$ cat config.mk
export PLATFORM = ihp-sg13g2
export DESIGN_NAME = mux_reg_scan_flat
export DESIGN_NICKNAME = d
export VERILOG_FILES = /design/src/rtl/mux_reg_scan_if.sv /design/src/rtl/mux_reg_scan.sv /design/src/flat_wrapper.sv
export SDC_FILE = /design/constraint.sdc
export NUM_CORES = 1
export LEC_CHECK = 0
export ABC_CLOCK_PERIOD_IN_PS = 1200
export BUFFER_PORTS_ARGS = -buffer_cell sg13g2_buf_2
export CORE_MARGIN = 24
export CORE_UTILIZATION = 52
export CTS_CLUSTER_SIZE = 6
export DETAILED_ROUTE_END_ITERATION = 10
export PLACE_DENSITY = 0.88
export SLEW_MARGIN = 20
export SYNTH_ARGS = -nofsm -noshare
export SYNTH_HDL_FRONTEND = slang
export SYNTH_SLANG_ARGS = --single-unit
$ cat constraint.sdc
create_clock -name clk -period 1.2 [get_ports clk]
set_input_delay 0.12 -clock clk [delete_from_list [all_inputs] [get_ports clk]]
set_output_delay 0.12 -clock clk [all_outputs]
set_load 0.1 [all_outputs]
$ cat src/rtl/mux_reg_scan_if.sv
// Channel-select bus for mux_reg_scan. The master drives the channel inputs
// and controls. The slave returns the registered sample and its tags.
interface mux_reg_scan_if #(
  parameter int N = 4,
  parameter int W = 8
) ();
  localparam int SW = $clog2(N);

  logic             en;
  logic             mode;
  logic [SW-1:0]    sel;
  logic [N*W-1:0]   din;
  logic [W-1:0]     q;
  logic [SW-1:0]    q_ch;
  logic             q_valid;
  logic             wrap;

  modport master (
    output en, mode, sel, din,
    input  q, q_ch, q_valid, wrap
  );

  modport slave (
    input  en, mode, sel, din,
    output q, q_ch, q_valid, wrap
  );
endinterface

$ cat src/rtl/mux_reg_scan.sv
// Registered N:1 channel mux with manual select or round-robin scan.
// In scan mode each channel is held for DWELL enabled cycles.
module mux_reg_scan #(
  parameter int N     = 4,
  parameter int W     = 8,
  parameter int DWELL = 1
) (
  input  logic           clk,
  input  logic           rst,
  mux_reg_scan_if.slave  bus
);
  localparam int SW = $clog2(N);
  localparam int NP = 2 ** SW;

  localparam logic [SW:0]   N_EXT      = (SW+1)'(N);
  localparam logic [SW-1:0] LAST_CH    = SW'(N - 1);
  localparam logic [7:0]    DWELL_LAST = 8'(DWELL - 1);

  logic [SW-1:0] ptr;
  logic [7:0]    dcnt;

  // Channels are padded to a power of two so any select value indexes a
  // defined entry. Out-of-range selects never reach q.
  logic [W-1:0] ch [NP];

  for (genvar i = 0; i < NP; i++) begin : g_ch
    if (i < N) begin : g_real
      assign ch[i] = bus.din[i*W +: W];
    end else begin : g_pad
      assign ch[i] = '0;
    end
  end

  // NOTE: every register here is updated with <= so that all of them
  // sample the pre-edge values of ptr and dcnt. Blocking assignments
  // would let later statements see values that were already updated.
  always_ff @(posedge clk) begin
    if (rst) begin
      bus.q       <= '0;
      bus.q_ch    <= '0;
      bus.q_valid <= 1'b0;
      bus.wrap    <= 1'b0;
      ptr         <= '0;
      dcnt        <= '0;
    end else if (!bus.en) begin
      bus.q_valid <= 1'b0;
      bus.wrap    <= 1'b0;
    end else if (!bus.mode) begin
      ptr      <= '0;
      dcnt     <= '0;
      bus.wrap <= 1'b0;
      if ({1'b0, bus.sel} < N_EXT) begin
        bus.q       <= ch[bus.sel];
        bus.q_ch    <= bus.sel;
        bus.q_valid <= 1'b1;
      end else begin
        bus.q_valid <= 1'b0;
      end
    end else begin
      bus.q       <= ch[ptr];
      bus.q_ch    <= ptr;
      bus.q_valid <= 1'b1;
      if (dcnt == DWELL_LAST) begin
        dcnt <= '0;
        if (ptr == LAST_CH) begin
          ptr      <= '0;
          bus.wrap <= 1'b1;
        end else begin
          ptr      <= ptr + SW'(1);
          bus.wrap <= 1'b0;
        end
      end else begin
        dcnt     <= dcnt + 8'd1;
        bus.wrap <= 1'b0;
      end
    end
  end
endmodule

$ cat src/flat_wrapper.sv
// flat-port wrapper written by rule: the top's interface ports become plain ports
module mux_reg_scan_flat 
#(
  parameter int N     = 4,
  parameter int W     = 8,
  parameter int DWELL = 1
)
  (clk, rst, bus_en, bus_mode, bus_sel, bus_din, bus_q, bus_q_ch, bus_q_valid, bus_wrap);
  mux_reg_scan_if #(.N(N), .W(W)) bus_i ();
  input  logic clk;
  input  logic rst;
  input wire logic [$bits(bus_i.en)-1:0] bus_en;
  input wire logic [$bits(bus_i.mode)-1:0] bus_mode;
  input wire logic [$bits(bus_i.sel)-1:0] bus_sel;
  input wire logic [$bits(bus_i.din)-1:0] bus_din;
  output wire logic [$bits(bus_i.q)-1:0] bus_q;
  output wire logic [$bits(bus_i.q_ch)-1:0] bus_q_ch;
  output wire logic [$bits(bus_i.q_valid)-1:0] bus_q_valid;
  output wire logic [$bits(bus_i.wrap)-1:0] bus_wrap;
  assign bus_i.en = bus_en;
  assign bus_i.mode = bus_mode;
  assign bus_i.sel = bus_sel;
  assign bus_i.din = bus_din;
  assign bus_q = bus_i.q;
  assign bus_q_ch = bus_i.q_ch;
  assign bus_q_valid = bus_i.q_valid;
  assign bus_wrap = bus_i.wrap;
  mux_reg_scan #(.N(N), .W(W), .DWELL(DWELL)) u_core (.clk(clk), .rst(rst), .bus(bus_i));
endmodule
# Yosys cells after proc, flatten, opt, wreduce, memory -nomap -nowiden

Index checks and enable logic that the tools add are counted.

Add/sub/neg operators: 2
Magnitude comparators: 2
Equality and inequality tests: 2
Multiplexer cells: 15
Bitwise logic cells: 5
Reduce and logical (&&, ||, !) cells: 3

Operators with widths:

| operator            | number |
|---|---|
| $mux 8              | 7 |
| $bmux 8 s2          | 2 |
| $add 8x1->8 const B | 1 |
| $logic_not 8->1     | 1 |
| $mux 2              | 4 |
| $ge 3x3->1 const B  | 2 |
| $not 2->3           | 2 |
| $reduce_or 4->1     | 1 |
| $not 1->1           | 3 |
| $add 2x1->2 const B | 1 |
| $eq 2x2->1 const B  | 1 |
| $mux 1              | 2 |
| $ne 2x1->1 const B  | 1 |
| $reduce_and 2->1    | 1 |

Register bits after elaboration: 22
Input bits: 38

# Depth between registers and ports, before layout

Gate-level depths: netlist of run 1.

Depth in word-level cells: 5
Gate-level depth with buffers: 6

# Worst setup path before layout of run 1

OpenSTA, ideal clock, no wires.

Path type: reg2reg
Start: reg u_core.ptr[0]
End: reg, netlist name u_core.bus.q[2]
Setup time: 127 ps
Arrival: 734 ps
Data required time: 1,073 ps
Slack: 339 ps
Stages on the path, launching flop included: 5
Buffers on the path: 1
Clock period less this slack: 861 ps
Path through: dfrbpq_1 -> buf_2 -> mux2_1 -> a221oi_1 -> a21oi_1

Longest elaborated chain between the ends: 5

Ends and longest elaborated chain:

| what                                       | line               | text |
|---|---|---|
| start: declaration                         | mux_reg_scan.sv:19 | `logic [SW-1:0] ptr;` |
| start signal: assignment                   | mux_reg_scan.sv:69 | `ptr <= ptr + SW'(1);` |
| $not 2->3 (implied by the code)            | mux_reg_scan.sv:60 | `bus.q <= ch[ptr];` |
| $bmux 8 s2                                 | mux_reg_scan.sv:60 |  |
| $mux 8 (implied by the code) (2 in series) | mux_reg_scan.sv:60 |  |
| $mux 8                                     | mux_reg_scan.sv:48 | `end else if (!bus.mode) begin` |

No other way between the ends. The select of a mux whose other input is x is not followed.
A chain may end at the register's enable or synchronous reset.

# Final worst setup path of run 1

Start: reg u_core.ptr[1]
End: reg, netlist name u_core.bus.q[0]

Longest elaborated chain between the ends: 5

Ends and longest elaborated chain:

| what                                       | line |
|---|---|
| $not 2->3 (implied by the code)            | mux_reg_scan.sv:60 |
| $bmux 8 s2                                 | mux_reg_scan.sv:60 |
| $mux 8 (implied by the code) (2 in series) | mux_reg_scan.sv:60 |
| $mux 8                                     | mux_reg_scan.sv:48 |

No other way between the ends. The select of a mux whose other input is x is not followed.

==> metrics.md, run 1 <==
| Metric | Value |
|---|---|
| Clk buf depth | `2` |
| Tap cells | `0` |
| Post-synth top area share | `a little over two fifths` |
| Final Hold Vio Count | `0` |
| Worst EP arrival | `roughly 1200 ps` |
| Vias per cell | `roughly 5.8` |
| Leakage | `~98 nW` |
| Maximum VDD drop | `roughly 3.1 mV` |
| CP Cell Sequence | `buf_1 -> nand3_1 -> o21ai_1 -> a22oi_1 -> a21oi_1` |
| FP Rows | `17` |
| Crit end category | `flop` |
| Register area share after synthesis | `42.0%` |
| Initial Util | `between 50 and 60%` |
| Final core occ | `between 70% and 80%` |
| Top Layer Used | `Metal4` |
| Routability cong. | `0.559` |
| CP Buf/Inv Count | `1` |
| Layout area overhead | `24.9%` |
| Number of buffers created by CTS | `5` |
| List of most frequent post-synthesis cells | `dfrbpq_1 (22), a21oi_1 (16), mux2_1 (15), o21ai_1 (15), nor2_1 (12)` |
| GRT Residual Overflow | `0` |
| DRT Pass-1 Iters | `4` |
| Synth Flop Type | `dfrbpq_1` |
| DP Area | `between 3000 and 4000 um^2` |
| Ports | `50` |
| Final wirelength | `about 5.8 mm` |
| Die Ht | `~120 um` |
| Finished Layout Cells | `230` |
| Post-CTS Setup Bufs | `0` |
| Clock Skew | `7.93 ps` |
| CP max stage cell | `dfrbpq_1` |
| Worst-margin pin slew | `approximately 310 ps` |
| Yosys warns | `1` |
| Setup TNS | `0 ps` |
| R2r endpoint | `u_core.bus.q[0]$_SDFFE_PP0P_` |
| CP Class | `reg -> reg` |
| Synth top area cells | `dfrbpq_1 (42%), mux2_1 (11%), a21oi_1 (5.7%)` |
| Initial DRC Count | `between 150 and 200` |
| Post-synth top area cell | `dfrbpq_1` |
| Critical path depth | `5` |
| CP required | `~1300 ps` |
| Vias in the first global route | `between 1000 and 1500` |
| Global Route Usage Sum | `a little under 6%` |
| # clock sinks | `22` |
| Average size of a mapped cell | `17.0 um^2` |
| First-pass GRT wire length | `9.06 mm` |
| Max-fanout violation count | `0` |
| Die Footprint | `~14000 um^2` |
| WL Metal4 | `between 100 and 150 um` |
| DRT Metal2 WL | `around 3.2 mm` |
| DRC | `0` |
| Slew headroom | `approximately 88%` |
| Largest net degree at the start of global routing | `9` |
| Worst Hold Class | `in -> reg` |
| Worst R2R Start | `u_core.ptr[1]$_SDFFE_PP0P_` |
| Metal3 Wirelength | `approximately 2.5 mm` |
| Root buffer cell | `buf_4` |
| Antenna violations before repair | `0` |
| Period minus WS final | `around 1100 ps` |
| Port Buf Inserts | `a little under 50` |
| Final setup vio count | `0` |
| Synth Cell Area | `roughly 2600 um^2` |
| Nets | `268` |
| Critical Path Start Type | `flop` |
| Power after layout | `0.00165 W` |
| CTS H-Tree Depth | `2` |
| Post-DP HPWL | `slightly below 5 mm` |
| Hold Path Sink | `u_core.ptr[1]$_SDFFE_PP0P_` |
| Hold Path Depth | `2` |
| Top delay family on crit path | `compound AO/OA/AOI/OAI gates` |
| Design area | `3200 um^2` |
| Max cap viols | `0` |
| Hold Crit Start | `rst` |
| CTS clk-pin slew, worst paths | `about 50 ps` |
| Reg2reg setup slack | `just under 80 ps` |
| Share of cells above drive strength 1 | `between 20 and 30%` |
| Final period util | `93.5%` |
| Post-synth cell types | `27` |
| Cells resized by post-CTS repair | `0` |
| #FFs+latches synth | `22` |
| Crit-path max FO | `8` |
| Power Density | `about 520 nW/um^2` |
| Clock Latency Late Sink | `about 190 ps` |
| Post-CTS Hold Buffers | `0` |
| RSZ-0062 raised after global routing | `no` |
| FMAX | `roughly 890 MHz` |
| Most frequent cell after synthesis | `dfrbpq_1` |
| Status | `completed` |
| Reg2reg path depth | `5` |
| DRT antenna net count | `0` |
| Max incr delay on CP | `about 310 ps` |
| Vias post-DR | `between 1000 and 1500` |
| TritonCTS clock tree | `built` |
| Mapped Cells | `about 150` |
| Die width | `118 um` |
| Fin. max-slew vios | `0` |
| Placed cells | `223` |
| Core Box Area | `approximately 4500 um^2` |
| N_diodes | `0` |
| Routed len/inst | `25.2 um` |
## final cells by class
cell class              count  area, um^2
clock inverters             2        10.9
fillers                   221        1300
tie cells                  22         160
clock buffers               5        72.6
multi-input cells         115        1340
flip-flops and latches     22        1080
inverters                   4        21.8
repair buffers             60         524
## stage by stage
stage	hold slack (ps)	worst slack (ps)
5_1_grt	75.8	2.22
2_1_floorplan	173	339
3_3_place_gp	291	187
4_1_cts	80.6	107
3_5_place_dp	292	140
6_report	86.5	78.1
## how the worst max path moves through the flow
stage / from / end / slack, ps
floorplan: u_core.ptr[0]$_SDFFE_PP0P_ / u_core.bus.q[2]$_SDFFE_PP0P_ / 340
finish: u_core.ptr[1]$_SDFFE_PP0P_ / u_core.bus.q[0]$_SDFFE_PP0P_ / 80
CTS: u_core.ptr[1]$_SDFFE_PP0P_ / u_core.bus.q[0]$_SDFFE_PP0P_ / 110
global route: u_core.ptr[1]$_SDFFE_PP0P_ / u_core.bus.q[0]$_SDFFE_PP0P_ / 2
global placement: u_core.ptr[1]$_SDFFE_PP0P_ / u_core.bus.q[0]$_SDFFE_PP0P_ / 190
detailed placement: u_core.ptr[1]$_SDFFE_PP0P_ / u_core.bus.q[0]$_SDFFE_PP0P_ / 140
## state kept, by name, summed over array words and instances (netlist names)
signal / flops
u_core.bus.wrap: 1
u_core.bus.q_valid: 1
u_core.dcnt: 8
u_core.bus.q: 8
u_core.ptr: 2
u_core.bus.q_ch: 2
## cell families after synthesis
| group | share of synthesized area (%) |
|---|---|
| buf+inv | 5.59 |
| other cells | 0.283 |
| simple gates | 17.1 |
| flops | 42.0 |
| compound gates | 17.5 |
| mux | 13.6 |
| xor+xnor | 3.96 |
## power breakdown
group          switching [W]  internal (W)
clock network       0.000163      0.000159
logic               0.000190      0.000108
registers          0.0000123       0.00102
## routing by layer
layer,track usage (%),up-vias
Metal3,8.96,25
Metal1,-,709
Metal2,15.5,603
Metal5,0,-
Metal4,0,0
## cell usage in the layout, fill, tap and decap left out, types with 4 or more instances in the layout
master / Yosys / layout
buf_1: 2 / 11
tiehi: 1 / 22
buf_2: 4 / 49
nand2_1: 9 / 9
a21oi_1: 16 / 16
dfrbpq_1: 22 / 22
xor2_1: 6 / 6
nor2_1: 12 / 12
nor2b_1: 5 / 5
inv_1: 4 / 6
mux2_1: 15 / 15
nand3_1: 4 / 4
a22oi_1: 6 / 6
buf_4: 0 / 5
o21ai_1: 15 / 15
a221oi_1: 7 / 7
## worst register-to-register path, delay by kind of cell, from the launching register on
| family | cells | stage delay, ps |
|---|---|---|
| DFF | 1 | 310 |
| buffers and inverters | 1 | 190 |
| AOI/OAI and AO/OA | 3 | 390 |
| and+or+nand+nor | 1 | 100 |
Power figures use the tool's default switching activity.
==> run 2: changes to the inputs <==
ABC_AREA = 1   (was not set)
==> run 2 against run 1 <==
- clock power hardly changed
- sequential share of layout area hardly changed
- design area hardly changed
- largest cell class unchanged
==> metrics.md, run 2 <==
| Metric | Value |
|---|---|
| Status | `completed (unchanged)` |
| Post-synthesis xor/xnor area fraction | `0.574% (was 3.96%)` |
| Final Hold Vio Count | `0 (unchanged)` |
| DP Area | `3120 um^2 (about the same)` |
| Clock power share | `19.3% (was 19.5%)` |
| Power Density | `520 nW/um^2 (was 516 nW/um^2)` |
| Post-route setup slack | `176 ps (was 78.1 ps)` |
| Crit end category | `flop (unchanged)` |
| Setup TNS | `0 ps (unchanged)` |
| List of most frequent post-synthesis cells | `o21ai_1 (24), nand2_1 (23), nor2_1 (23) (was dfrbpq_1 (22), a21oi_1 (16), mux2_1 (15), o21ai_1 (15), nor2_1 (12))` |
| Nets | `307 (was 268)` |
| Dpl ws | `127 ps (was 140 ps)` |
| RSZ-0062 raised after global routing | `no (unchanged)` |
| Simple-gate share of the synthesized area | `28.7% (was 17.1%)` |
| Leakage | `94.2 nW (was 98.0 nW)` |
| Max incr delay on CP | `260 ps (was 310 ps)` |
| Synth Flop Type | `dfrbpq_1 (unchanged)` |
| Die Ht | `118 um (about the same)` |
| Switching Share | `23.1% (was 22.1%)` |
| Period minus WS final | `1020 ps (was 1120 ps)` |
| TritonCTS clock tree | `built (unchanged)` |
| Worst EP arrival | `1100 ps (was 1190 ps)` |
| Max cap viols | `0 (unchanged)` |
| Final core occ | `71.6% (was 71.2%)` |
| Initial DRC Count | `83 (was 181)` |
| Clock Latency Late Sink | `190 ps (about the same)` |
| Final period util | `85.4% (was 93.5%)` |
| CP required | `1270 ps (about the same)` |
| Worst-margin pin slew | `220 ps (was 306 ps)` |
| Final wirelength | `5.66 mm (was 5.80 mm)` |
| CP Class | `reg -> reg (unchanged)` |
| Average size of a mapped cell | `13.3 um^2 (was 17.0 um^2)` |
| Yosys warns | `1 (unchanged)` |
| Max-fanout violation count | `0 (unchanged)` |
| CP max stage cell | `dfrbpq_1 (unchanged)` |
| Internal Power | `0.00128 W (was 0.00129 W)` |
| Multi-input logic area | `1250 um^2 (was 1340 um^2)` |
| Commonest non-fill, non-tap cell in the layout | `buf_2 (unchanged)` |
| Net Sw Power | `0.000385 W (was 0.000366 W)` |
| Design area | `3200 um^2 (about the same)` |
| Placed cells | `262 (was 223)` |
| Tap cells | `0 (unchanged)` |
| Ports | `50 (unchanged)` |
| Maximum VDD drop | `7.16 mV (was 3.10 mV)` |
| Vias post-DR | `1416 (was 1337)` |
| Layout area overhead | `26.6% (was 24.9%)` |
| #FFs+latches synth | `22 (unchanged)` |
| Fin. max-slew vios | `0 (unchanged)` |
| Core Box Area | `4470 um^2 (was 4500 um^2)` |
| CTS H-Tree Depth | `2 (unchanged)` |
| Synth Cell Area | `2530 um^2 (was 2570 um^2)` |
| Most frequent cells in the layout | `buf_2 (49), o21ai_1 (24), nand2_1 (23), inv_1 (23) (was buf_2 (49), dfrbpq_1 (22), tiehi (22))` |
| DRT Pass-1 Iters | `4 (unchanged)` |
| CTS clk-pin slew, worst paths | `50 ps (about the same)` |
| Die Footprint | `13900 um^2 (was 14000 um^2)` |
| Largest net degree at the start of global routing | `9 (unchanged)` |
| Root buffer cell | `buf_4 (unchanged)` |
| Number of buffers created by CTS | `5 (unchanged)` |
| GRT Residual Overflow | `0 (unchanged)` |
| Post-synth cell types | `30 (was 27)` |
| Multiplexer share of the synthesized area | `0% (was 13.6%)` |
| N_diodes | `0 (unchanged)` |
| DRC | `0 (unchanged)` |
| Die width | `118 um (about the same)` |
| Mapped Cells | `190 (was 151)` |
| Worst Hold Class | `in -> reg (unchanged)` |
| Finished Layout Cells | `269 (was 230)` |
| Crit-path max FO | `7 (was 8)` |
| First-pass GRT wire length | `8.72 mm (was 9.06 mm)` |
| Antenna violations before repair | `0 (unchanged)` |
| Share of cells above drive strength 1 | `24.2% (was 25.2%)` |
| FF+latch area | `1080 um^2 (unchanged)` |
| Post-DP HPWL | `4.88 mm (was 4.95 mm)` |
| Top delay family on crit path | `simple AND/OR/NAND/NOR gates (was compound AO/OA/AOI/OAI gates)` |
| Initial Util | `56.6% (was 57.0%)` |
| Fill cell count | `230 (was 221)` |
| FP Rows | `17 (unchanged)` |
| Post-CTS Setup Bufs | `0 (unchanged)` |
| Post-synth top area share | `42.6% (was 42.0%)` |
| Global Route Usage Sum | `5.72% (was 5.92%)` |
| Register area share after synthesis | `42.6% (was 42.0%)` |
| CP Buf/Inv Count | `1 (unchanged)` |
| FMAX | `976 MHz (was 891 MHz)` |
| Slew headroom | `91.2% (was 87.8%)` |
| Clock Skew | `4.20 ps (was 7.93 ps)` |
| Routability cong. | `0.530 (was 0.559)` |
| Vias in the first global route | `1440 (was 1378)` |
| Port Buf Inserts | `49 (unchanged)` |
| Sequential Power Share | `62.7% (was 62.5%)` |
| Most frequent cell after synthesis | `o21ai_1 (was dfrbpq_1)` |
| Post-synth top area cell | `dfrbpq_1 (unchanged)` |
| Clk buf depth | `2 (unchanged)` |
| Main combinational cell family by area after synthesis | `simple AND/OR/NAND/NOR gates (was compound AO/OA/AOI/OAI gates)` |
| Logic pwr share | `18.0% (about the same)` |
| # clock sinks | `22 (unchanged)` |
| CP Cell Sequence | `inv_1 -> nand3_1 -> nand2_1 -> a21o_1 -> nor3_1 -> nor2_1 (was buf_1 -> nand3_1 -> o21ai_1 -> a22oi_1 -> a21oi_1)` |
| DRT antenna net count | `0 (unchanged)` |
| Largest regs | `u_core.bus.q: 8 flops, u_core.dcnt: 8 flops (unchanged)` |
| Vias per cell | `5.26 (was 5.81)` |
| Complex-gate fraction of the synthesized area | `19.9% (was 17.5%)` |
| Synth top area cells | `dfrbpq_1 (43%), o21ai_1 (8.6%), nand2_1 (6.6%) (was dfrbpq_1 (42%), mux2_1 (11%), a21oi_1 (5.7%))` |
| Final setup vio count | `0 (unchanged)` |
| Critical Path Start Type | `flop (unchanged)` |
| Routed len/inst | `21.0 um (was 25.2 um)` |
==> run 2: path summary, 6_finish.rpt <==
check,start,to,slack [ps],cells past startpoint
max,u_core.ptr[0]$_SDFFE_PP0P_,u_core.bus.q[3]$_SDFFE_PP0P_,180,6
min,rst,u_core.ptr[1]$_SDFFE_PP0P_,90,2
max reg2reg,u_core.ptr[0]$_SDFFE_PP0P_,u_core.bus.q[3]$_SDFFE_PP0P_,180,6
min reg2reg,u_core.dcnt[3]$_SDFFE_PP0P_,u_core.dcnt[3]$_SDFFE_PP0P_,310,2
==> run 2: worst register-to-register path: cells and delay by family, from the launching register on <==
| family | cells | stage delay, ps |
|---|---|---|
| buf+inv | 1 | 120 |
| compound gates | 1 | 150 |
| flops | 1 | 260 |
| simple gates | 4 | 390 |
==> run 2: through the flow <==
| stage | power, W | hold slack, ps |
|---|---|---|
| after detailed placement | 0.00135 | 285 |
| after global routing | 0.00174 | 85.8 |
| after floorplan | 0.00126 | 173 |
| final | 0.00166 | 85.5 |
| after CTS | 0.00168 | 80.4 |
| after global placement | 0.00135 | 286 |
==> run 2: area by class of cell <==
type	count	area share [%]
clock inverters	2	0.340
inverters	24	4.59
tie cells	22	4.99
multi-input cells	139	38.9
flip-flops and latches	22	33.7
clock buffers	5	2.27
repair buffers	55	15.2
==> run 2: what timing repair did <==
item,4_1_cts,5_1_grt
endpoints found under the hold margin,0,0
endpoints found under the setup margin,0,1
resized for setup,0,1
hold buffers,0,0
==> run 2: kinds of logic after synthesis <==
group	count (synthesis)
compound gates	52
xor+xnor	1
buf+inv	28
flops	22
other cells	1
simple gates	86
==> run 2: per-layer routing <==
layer   up-vias  GRT usage (%)  wire length [um]
Metal3       45           8.71              2410
Metal1      793              -                 -
Metal4        0              0               249
Metal2      578           14.9              2990
Metal5        -              0                 0
==> run 2: power groups by stage <==
stage / clock, W / combinational, W / sequential (W)
after floorplan: 0 / 0.000116 / 0.00114
after global placement: 0 / 0.000294 / 0.00106
after detailed placement: 0 / 0.000298 / 0.00106
after CTS: 0.000335 / 0.000299 / 0.00104
after global routing: 0.000367 / 0.000327 / 0.00105
final: 0.000321 / 0.000300 / 0.00104
